===== config.mk =====
export PLATFORM = asap7
export DESIGN_NAME = fpio_fifo_drain_flat
export DESIGN_NICKNAME = d
export VERILOG_FILES = /design/src/rtl/fpio_fifo_drain_if.sv /design/src/rtl/fpio_fifo_drain.sv /design/src/flat_wrapper.sv
export SDC_FILE = /design/constraint.sdc
export NUM_CORES = 1
export LEC_CHECK = 0
export BUFFER_PORTS_ARGS = -buffer_cell BUFx2_ASAP7_75t_R
export CORE_AREA = 1 1 14.2 15.7
export CORNER = TC
export CTS_CLUSTER_DIAMETER = 10
export CTS_CLUSTER_SIZE = 16
export DETAILED_ROUTE_END_ITERATION = 8
export DIE_AREA = 0 0 15.2 16.7
export PLACE_DENSITY = 0.71
export SLEW_MARGIN = 10
export SYNTH_ARGS = -nofsm -noshare
export SYNTH_HDL_FRONTEND = slang
export SYNTH_SLANG_ARGS = --single-unit

===== constraint.sdc =====
# times in ps, capacitances in fF
create_clock -name clk -period 440 [get_ports clk]
set_input_delay 88 -clock clk [delete_from_list [all_inputs] [get_ports clk]]
set_output_delay 88 -clock clk [all_outputs]
set_load 1 [all_outputs]

===== src/rtl/fpio_fifo_drain_if.sv =====
// Handshake bundle between an fpio_fifo output side, the drain engine and the downstream sink.
// master = drain engine; slave = the FIFO/sink environment around it.
interface fpio_fifo_drain_if #(
    parameter int FIFO_BITS  = 4,
    parameter int DATA_WIDTH = 32
);
    logic [FIFO_BITS:0]    fifo_avail;
    logic [DATA_WIDTH-1:0] fifo_data;
    logic                  fifo_data_en;
    logic                  out_valid;
    logic                  out_ready;
    logic [DATA_WIDTH-1:0] out_data;
    logic                  out_last;

    modport master (
        input  fifo_avail, fifo_data, out_ready,
        output fifo_data_en, out_valid, out_data, out_last
    );

    modport slave (
        output fifo_avail, fifo_data, out_ready,
        input  fifo_data_en, out_valid, out_data, out_last
    );
endinterface


===== src/rtl/fpio_fifo_drain.sv =====
// Pops words from an fpio_fifo (registered-SRAM read timing) into a 2-entry skid
// buffer and presents them as a valid/ready stream with burst framing and a drain count.
module fpio_fifo_drain #(
    parameter int FIFO_BITS  = 4,
    parameter int DATA_WIDTH = 32,
    parameter int BURST_LEN  = 1
) (
    input  logic                clk,
    input  logic                rst,
    input  logic                en,
    fpio_fifo_drain_if.master   bus,
    output logic [31:0]         drained_count
);
    localparam int                BEAT_W    = $clog2(BURST_LEN) + 1;
    localparam logic [BEAT_W-1:0] LAST_BEAT = BEAT_W'(BURST_LEN - 1);
    localparam logic [BEAT_W-1:0] BEAT_ONE  = BEAT_W'(1);

    logic                  pop_q;
    logic [1:0]            occ;
    logic                  wr_ptr;
    logic                  rd_ptr;
    logic [DATA_WIDTH-1:0] buf_q [2];
    logic [BEAT_W-1:0]     beat;
    logic                  push;
    logic                  take;

    // The pop_q gap keeps fifo_data and fifo_avail current whenever a pop is considered.
    assign push              = ~rst & en & (bus.fifo_avail != '0) & ~pop_q & (occ < 2'd2);
    assign bus.fifo_data_en  = push;
    assign bus.out_valid     = (occ != 2'd0);
    assign take              = bus.out_valid & bus.out_ready;
    assign bus.out_data      = buf_q[rd_ptr];
    assign bus.out_last      = bus.out_valid & (beat == LAST_BEAT);

    always_ff @(posedge clk) begin
        if (rst) begin
            pop_q         <= 1'b0;
            occ           <= 2'd0;
            wr_ptr        <= 1'b0;
            rd_ptr        <= 1'b0;
            buf_q[0]      <= '0;
            buf_q[1]      <= '0;
            beat          <= '0;
            drained_count <= 32'd0;
        end else begin
            pop_q <= push;

            if (push) begin
                buf_q[wr_ptr] <= bus.fifo_data;
                wr_ptr        <= ~wr_ptr;
            end

            if (take) begin
                rd_ptr        <= ~rd_ptr;
                drained_count <= drained_count + 32'd1;
                if (beat == LAST_BEAT)
                    beat <= '0;
                else
                    beat <= beat + BEAT_ONE;
            end

            case ({push, take})
                2'b10:   occ <= occ + 2'd1;
                2'b01:   occ <= occ - 2'd1;
                default: occ <= occ;
            endcase
        end
    end
endmodule


===== src/flat_wrapper.sv =====
// flat-port wrapper written by rule: the top's interface ports become plain ports
module fpio_fifo_drain_flat 
#(
    parameter int FIFO_BITS  = 4,
    parameter int DATA_WIDTH = 32,
    parameter int BURST_LEN  = 1
)
  (clk, rst, en, drained_count, bus_fifo_avail, bus_fifo_data, bus_out_ready, bus_fifo_data_en, bus_out_valid, bus_out_data, bus_out_last);
  fpio_fifo_drain_if #(.FIFO_BITS(FIFO_BITS), .DATA_WIDTH(DATA_WIDTH)) bus_i ();
  input  logic clk;
  input  logic rst;
  input  logic en;
  output logic [31:0] drained_count;
  input wire logic [$bits(bus_i.fifo_avail)-1:0] bus_fifo_avail;
  input wire logic [$bits(bus_i.fifo_data)-1:0] bus_fifo_data;
  input wire logic [$bits(bus_i.out_ready)-1:0] bus_out_ready;
  output wire logic [$bits(bus_i.fifo_data_en)-1:0] bus_fifo_data_en;
  output wire logic [$bits(bus_i.out_valid)-1:0] bus_out_valid;
  output wire logic [$bits(bus_i.out_data)-1:0] bus_out_data;
  output wire logic [$bits(bus_i.out_last)-1:0] bus_out_last;
  assign bus_i.fifo_avail = bus_fifo_avail;
  assign bus_i.fifo_data = bus_fifo_data;
  assign bus_i.out_ready = bus_out_ready;
  assign bus_fifo_data_en = bus_i.fifo_data_en;
  assign bus_out_valid = bus_i.out_valid;
  assign bus_out_data = bus_i.out_data;
  assign bus_out_last = bus_i.out_last;
  fpio_fifo_drain #(.FIFO_BITS(FIFO_BITS), .DATA_WIDTH(DATA_WIDTH), .BURST_LEN(BURST_LEN)) u_core (.clk(clk), .rst(rst), .en(en), .bus(bus_i), .drained_count(drained_count));
endmodule

After elaboration in Yosys (flattened, before gate mapping). Memory sizes are Yosys's and may differ from the RTL's. A register that Yosys moved wholly into a read port is not among the register bits. Index checks and enable logic that the tools add are counted.

Add/sub/neg operators: 4. Order comparisons: 1. Equality and inequality tests: 2. Muxes and demuxes: 12. Bitwise gates (word level): 11. Reduce and logical (&&, ||, !) cells: 4.

Operators by type and width (number): adder 32 x 1 -> 32 bit (second input constant) (1); two-way mux 32 bit (1); OR reduction 32 bit (1); two-way mux 1 bit (10); bitwise AND 1 bit (6); inverter 1 bit (5); nonzero test 5 bit (1); one-hot mux 2 bit (2 select lines) (1); nonzero test 2 bit (2); adder 2 x 1 -> 2 bit (second input constant) (1); == test 2 x 1 -> 1 bit (second input constant) (1); == test 2 bit (second input constant) (1); less-than comparator 2 bit (second input constant) (1); subtractor 2 x 1 -> 2 bit (second input constant) (1); adder 1 bit (second input constant) (1).

Register bits: 38. Bits in writable memories: 64. Input port bits: 41. Output and inout port bits: 67. Logic and storage cells: 41. Memories kept: 1.

Memories: u_core.buf_q (depth 2, width 32, read ports 1, clocked after memory_dff 1, wr ports 2, line fpio_fifo_drain.sv:22) `logic [DATA_WIDTH-1:0] buf_q [2];`.

Depth between registers and ports, before layout. Gate-level depths: netlist of run 1.

Depth after elaboration: 10. Gate-level depth with buffers: 9. Gate-level depth less buffers: 6.

Worst setup path after synthesis of run 1. OpenSTA, ideal clock, no wires.

Kind: input -> register. From: input rst. To: memory u_core.buf_q[1][10]. Arrival time: 287.0 ps. Setup slack: 135.1 ps. Cell stages on the path: 9. Path through: BUFx3 > INVx2 > AND5x1 > BUFx3 > NAND2x1 > BUFx6f > BUFx6f > OAI21x1 > OA21x2.

RTL lines: start, declared (line flat_wrapper.sv:11) `input logic rst;`; end, declared (line fpio_fifo_drain.sv:22).

==> results of run 1 <==
## final timing paths
kind / startpoint / end / slack (ps) / depth (start not counted)
worst max-delay path: flop / bus_out_data[21] / 84 / 4
worst min-delay path: bus_fifo_data[3] / u_core.buf_q[0][3]$_SDFFCE_PN0P_ / 40 / 2
worst max register to register: u_core.occ[1]$_SDFFE_PP0P_ / u_core.drained_count[19]$_SDFFE_PP0P_ / 109 / 5
worst min register to register: u_core.pop_q$_SDFF_PP0_ / u_core.pop_q$_SDFF_PP0_ / 59 / 1
## metrics by stage
| step | utilization (%) | worst slack (ps) |
|---|---|---|
| after floorplan | - | 135 |
| after global placement | 41.5 | 83.8 |
| after detailed placement | 41.5 | 80.5 |
| after CTS | 43.0 | 85.1 |
| after global routing | 43.0 | 73.9 |
| final | 43.0 | 83.7 |
## power groups by stage
stage	clock [mW]	combinational [mW]	sequential [mW]
final	0.193	0.136	0.312
after global routing	0.205	0.144	0.313
after CTS	0.197	0.137	0.312
after detailed placement	0	0.137	0.324
after global placement	0	0.135	0.324
after floorplan	0	0.100	0.323
## worst reg2reg max path: cells and delay by family, from the launching register on
| family | cells | stage delay [ps] |
|---|---|---|
| AND/OR/NAND/NOR | 4 | 220 |
| flip-flops | 1 | 72 |
| AO/OA/AOI/OAI | 1 | 27 |
## layout make-up
cell class	count	area share, %
clock buffer	12	2.27
inverter	70	3.74
sequential	102	36.2
clock inverter	4	1.12
tap	108	3.83
multi-input combinational	334	42.1
timing repair buffer	115	10.7
## synth_stat cells
| library cell | number |
|---|---|
| DFFHQNx1 | 102 |
| OA21x2 | 97 |
| OAI21x1 | 79 |
| INVx1 | 69 |
| NAND2x1 | 40 |
| OR3x1 | 29 |
| BUFx2 | 25 |
| OR4x1 | 18 |
| AND2x2 | 11 |
| AND3x1 | 11 |
| OR2x2 | 10 |
| XNOR2x2 | 10 |
| AND3x2 | 7 |
| AOI21x1 | 6 |
| BUFx6f | 6 |
| BUFx3 | 4 |
| OR5x1 | 4 |
| AO21x1 | 3 |
| AND5x1 | 2 |
| BUFx4f | 2 |
| NOR2x1 | 2 |
| OA211x2 | 2 |
| AND2x4 | 1 |
| INVx2 | 1 |
| NAND2x2 | 1 |
| XOR2x2 | 1 |
## registers in the layout (all words and copies together) (netlist names), named ones only
name / cells
u_core.buf_q: 64
u_core.rd_ptr: 1
u_core.drained_count: 32
u_core.wr_ptr: 1
u_core.pop_q: 1
u_core.occ: 2
## cell families (layout without fill, tap and decap cells)
family | count (synthesis) | in the layout | share of synthesized area, %
AOI/OAI and AO/OA | 187 | 187 | 28.7
and+or+nand+nor | 136 | 136 | 17.7
buffers and inverters | 107 | 201 | 8.99
DFF | 102 | 102 | 42.1
xor gates and xnor gates | 11 | 11 | 2.49
## routing by layer
layer | global-route usage [%] | up-vias | share of wire [%]
M3 | 12.2 | 235 | 47
M2 | 13.9 | 2557 | 38
M5 | 2.38 | 0 | 4.0
M1 | - | 1993 | -
M7 | 0 | - | 0
M4 | 2.76 | 55 | 11
M6 | 0 | 0 | 0
==> impl_metrics.json, run 1 <==
{
  "status": "finished, final reports clean",
  "finalWirelength_um": 1310,
  "cp_max_fo": 64,
  "power_frac_seq_pct": 48.7,
  "synth.avg_cell_area_um2": 0.130,
  "fp.dieW_um": 15.2,
  "period_minus_slack_ps": 356,
  "final_cell_area_um2": 82.2,
  "synth-seq-cells": 102,
  "syn_inst": 543,
  "path_cells": "BUFx6f, NAND2x1, OA21x2, BUFx2",
  "maxSlewHeadroom_pct": 28.2,
  "gp_congestion": 0.530,
  "netSwitchingFraction_pct": 27.2,
  "syn_nets": 584,
  "wl_per_cell_um": 1.76,
  "grt_pass1_wl_um": 2110,
  "ys_seq_area_share_pct": 42.1,
  "leakagePower_nw": 77.0,
  "cts_tree": "done",
  "numCtsBuffers": 9,
  "grt_pass1_vias": 4583,
  "synth.area.top_cells": "DFFHQNx1 (42%), OA21x2 (14%), OAI21x1 (13%)",
  "cpLargestDelayFamily": "buffers and inverters",
  "coreArea_um2": 191,
  "hp-class": "primary input to flop",
  "ys_types": 26,
  "most-common-layout-cells": "BUFx2 (107), DFFHQNx1 (101), OA21x2 (97), OAI21x1 (79), INVx1 (69)",
  "clock_latency_ps": 67,
  "synth_largest_area_cell": "DFFHQNx1",
  "first_pass_iters": 2,
  "drive_gt1_share_pct": 42.9,
  "total_power_mw": 0.641,
  "synth_top_area_share_pct": 42.1,
  "route.detailed.drc": 0,
  "synth_area_um2": 70.7,
  "die_area_um2": 254,
  "hold_slack_ps": 39.7,
  "place_inst": 729,
  "regArea_um2": 29.8,
  "period_share_pct": 81.0,
  "dieHeight_um": 16.7,
  "clockRootBuffer": "BUFx4",
  "startpoint_type": "flop",
  "grt_util_all_layers_pct": 6.35,
  "skew_ps": 4.33,
  "vias": 4840,
  "start_util_pct": 37.0,
  "fill_cells": 947,
  "fin_nets": 673,
  "post_cts_resize_count": 0,
  "powerDensity_nw_per_um2": 7790,
  "critPathMaxStageDelay_ps": 64,
  "setup-violations-final": 0,
  "row_count": 54,
  "cp-end-kind": "output port",
  "slew_violations": 0,
  "h-tree-depth": 3,
  "portBuffers": 107,
  "worst_pin_slew_ps": 230,
  "placedInstanceArea_um2": 79.4,
  "routed-wl-m3_um": 613,
  "clk_pin_slew_ps": 33,
  "worst_path_max_delay_cell": "DFFHQNx2",
  "multi_input_comb_area_um2": 34.6,
  "setup_tns_ps": 0,
  "grt_overflow": 0,
  "yosysWarningCount": 1,
  "clkPwrFrac_pct": 30.2,
  "rsz0062_at_grt": "no",
  "cap_violations": 0,
  "wl_m4_um": 143,
  "crit_type": "flop to output port",
  "vdd_drop_max_v": 0.00216,
  "io_pins": 108,
  "avgViaCountPerCell": 6.50,
  "layout_commonest_cell": "BUFx2",
  "antenna_left": 0,
  "p_sw_mw": 0.174,
  "grt_max_degree": 73,
  "fmax_mhz": 2810,
  "diodes": 0,
  "postCtsSetupBuffers": 0,
  "p_int_mw": 0.467,
  "area_growth_pct": 16.2,
  "numClockSinks": 102,
  "final_cells": 745,
  "wl_m2_um": 501,
  "dp.final_hpwl_um": 968,
  "cts_buffer_depth": 2,
  "drtIter0Drc": 148,
  "timing_hold_violations_final": 0,
  "path_buf_inv": 2,
  "arrival_ps": 268,
  "p_comb_share_pct": 21.2,
  "required_ps": 352,
  "cts_hold_buf": 0
}
Note: power is estimated with default switching activity, not from simulation.
==> inputs of run 2 (changes only) <==
==> constraint.sdc (replaced) <==
# times in ps, capacitances in fF
create_clock -name clk -period 330 [get_ports clk]
set_input_delay 66 -clock clk [delete_from_list [all_inputs] [get_ports clk]]
set_output_delay 66 -clock clk [all_outputs]
set_load 1 [all_outputs]
==> impl_metrics.json, run 2 (same netlist as run 1, synthesis figures left out) <==
{
  "dieHeight_um": 16.7,
  "period_minus_slack_ps": 314,
  "setup_ws_ps": 16.0,
  "crit_type": "flop to output port",
  "worst_pin_slew_ps": 206,
  "portBuffers": 107,
  "post_cts_resize_count": 0,
  "cp-end-kind": "output port",
  "fin_nets": 683,
  "cp_max_fo": 5,
  "status": "finished, final reports clean",
  "numCtsBuffers": 9,
  "vdd_drop_max_v": 0.00248,
  "fp.dieW_um": 15.2,
  "grt_pass1_wl_um": 2220,
  "setup-violations-final": 0,
  "drive_gt1_share_pct": 43.7,
  "h-tree-depth": 3,
  "leakagePower_nw": 78.4,
  "reg_top3": "u_core.buf_q: 64 flops, u_core.drained_count: 32 flops, u_core.occ: 2 flops",
  "final_cell_area_um2": 82.3,
  "diodes": 0,
  "rsz0062_at_grt": "no",
  "coreArea_um2": 191,
  "gp_congestion": 0.538,
  "skew_ps": 3.85,
  "grt_overflow": 0,
  "powerDensity_nw_per_um2": 10100,
  "clock_latency_ps": 66,
  "grt_pass1_vias": 4800,
  "setup_tns_ps": 0,
  "start_util_pct": 37.0,
  "final_cells": 755,
  "row_count": 54,
  "reg2reg_slack_ps": 18,
  "post-place-ws_ps": 21.0,
  "required_ps": 264,
  "numClockSinks": 102,
  "maxSlewHeadroom_pct": 35.7,
  "hp-class": "primary input to flop",
  "cts_buffer_depth": 2,
  "finalWirelength_um": 1350,
  "largest-register": "u_core.buf_q",
  "clockRootBuffer": "BUFx4",
  "cts_tree": "done",
  "grt_util_all_layers_pct": 6.59,
  "place_inst": 737,
  "largest_reg_flops": 64,
  "placedInstanceArea_um2": 80.1,
  "drtIter0Drc": 95,
  "cts_hold_buf": 0,
  "fmax_mhz": 3180,
  "antenna_left": 0,
  "grt_max_degree": 73,
  "most-common-layout-cells": "BUFx2 (107), DFFHQNx1 (101), OA21x2 (97), OAI21x1 (79), INVx1 (69)",
  "avgViaCountPerCell": 6.52,
  "period_share_pct": 95.2,
  "first_pass_iters": 3,
  "arrival_ps": 248,
  "cap_violations": 0,
  "dp.final_hpwl_um": 1000,
  "clk_pin_slew_ps": 30,
  "area_growth_pct": 16.4,
  "die_area_um2": 254,
  "io_pins": 108,
  "layout_commonest_cell": "BUFx2",
  "final_core_util_pct": 43.0,
  "startpoint_type": "flop",
  "wl_per_cell_um": 1.78,
  "vias": 4923,
  "slew_violations": 0,
  "timing_hold_violations_final": 0,
  "route.detailed.drc": 0
}
run 2: changes by cell type in the layout (fill, tap and decap cells not counted), sizes merged:
cell     change
BUF         +11
CKINVDC      -2
INV          +1
run 2: metal layers:
layer	global-route usage [%]	part of all wire (%)	wire length [µm]	vias to the layer above
M7	0	0	0	-
M4	2.80	11	143	51
M5	2.04	3.5	47	0
M6	0	0	0	0
M1	-	-	-	2013
M3	12.9	47	632	229
M2	14.5	39	523	2630
run 2: area by class of cell:
class | count | area, µm²
flip-flops and latches | 102 | 29.8
clock buffers | 13 | 1.75
inverters | 70 | 3.08
repair buffers | 125 | 9.68
multi-input cells | 334 | 34.6
well taps | 108 | 3.15
fillers | 984 | 109
clock inverters | 3 | 0.262
run 2: worst paths after layout:
check,startpoint,depth (start not counted),to
setup reg to reg,u_core.drained_count[0]$_SDFFE_PP0P_,5,u_core.drained_count[18]$_SDFFE_PP0P_
hold reg to reg,u_core.pop_q$_SDFF_PP0_,1,u_core.pop_q$_SDFF_PP0_
hold / removal,bus_fifo_data[30],2,u_core.buf_q[1][30]$_SDFFCE_PN0P_
setup / recovery,u_core.occ[1]$_SDFFE_PP0P_,3,bus_fifo_data_en
run 2: through the flow:
stage | power (mW) | hold slack (ps)
3_5_place_dp | 0.616 | 57.6
3_3_place_gp | 0.613 | 57.7
5_1_grt | 0.854 | 13.8
2_1_floorplan | 0.564 | 56.0
6_report | 0.828 | 19.9
4_1_cts | 0.834 | 17.4
run 2: report_power, final:
part	total (mW)	switching, mW	internal, mW
Combinational	0.182	0.0774	0.105
Clock	0.229	0.124	0.105
Sequential	0.416	0.0199	0.397
run 2: critical path: stages (launching register included):
cell      delay [ps]
DFFHQNx1          73
AND5x1            59
BUFx3             29
BUFx2             20
run 2: timing repair:
action,in CTS,in global routing
setup endpoints to repair,27,6
cloned,0,0
setup buffers,1,1
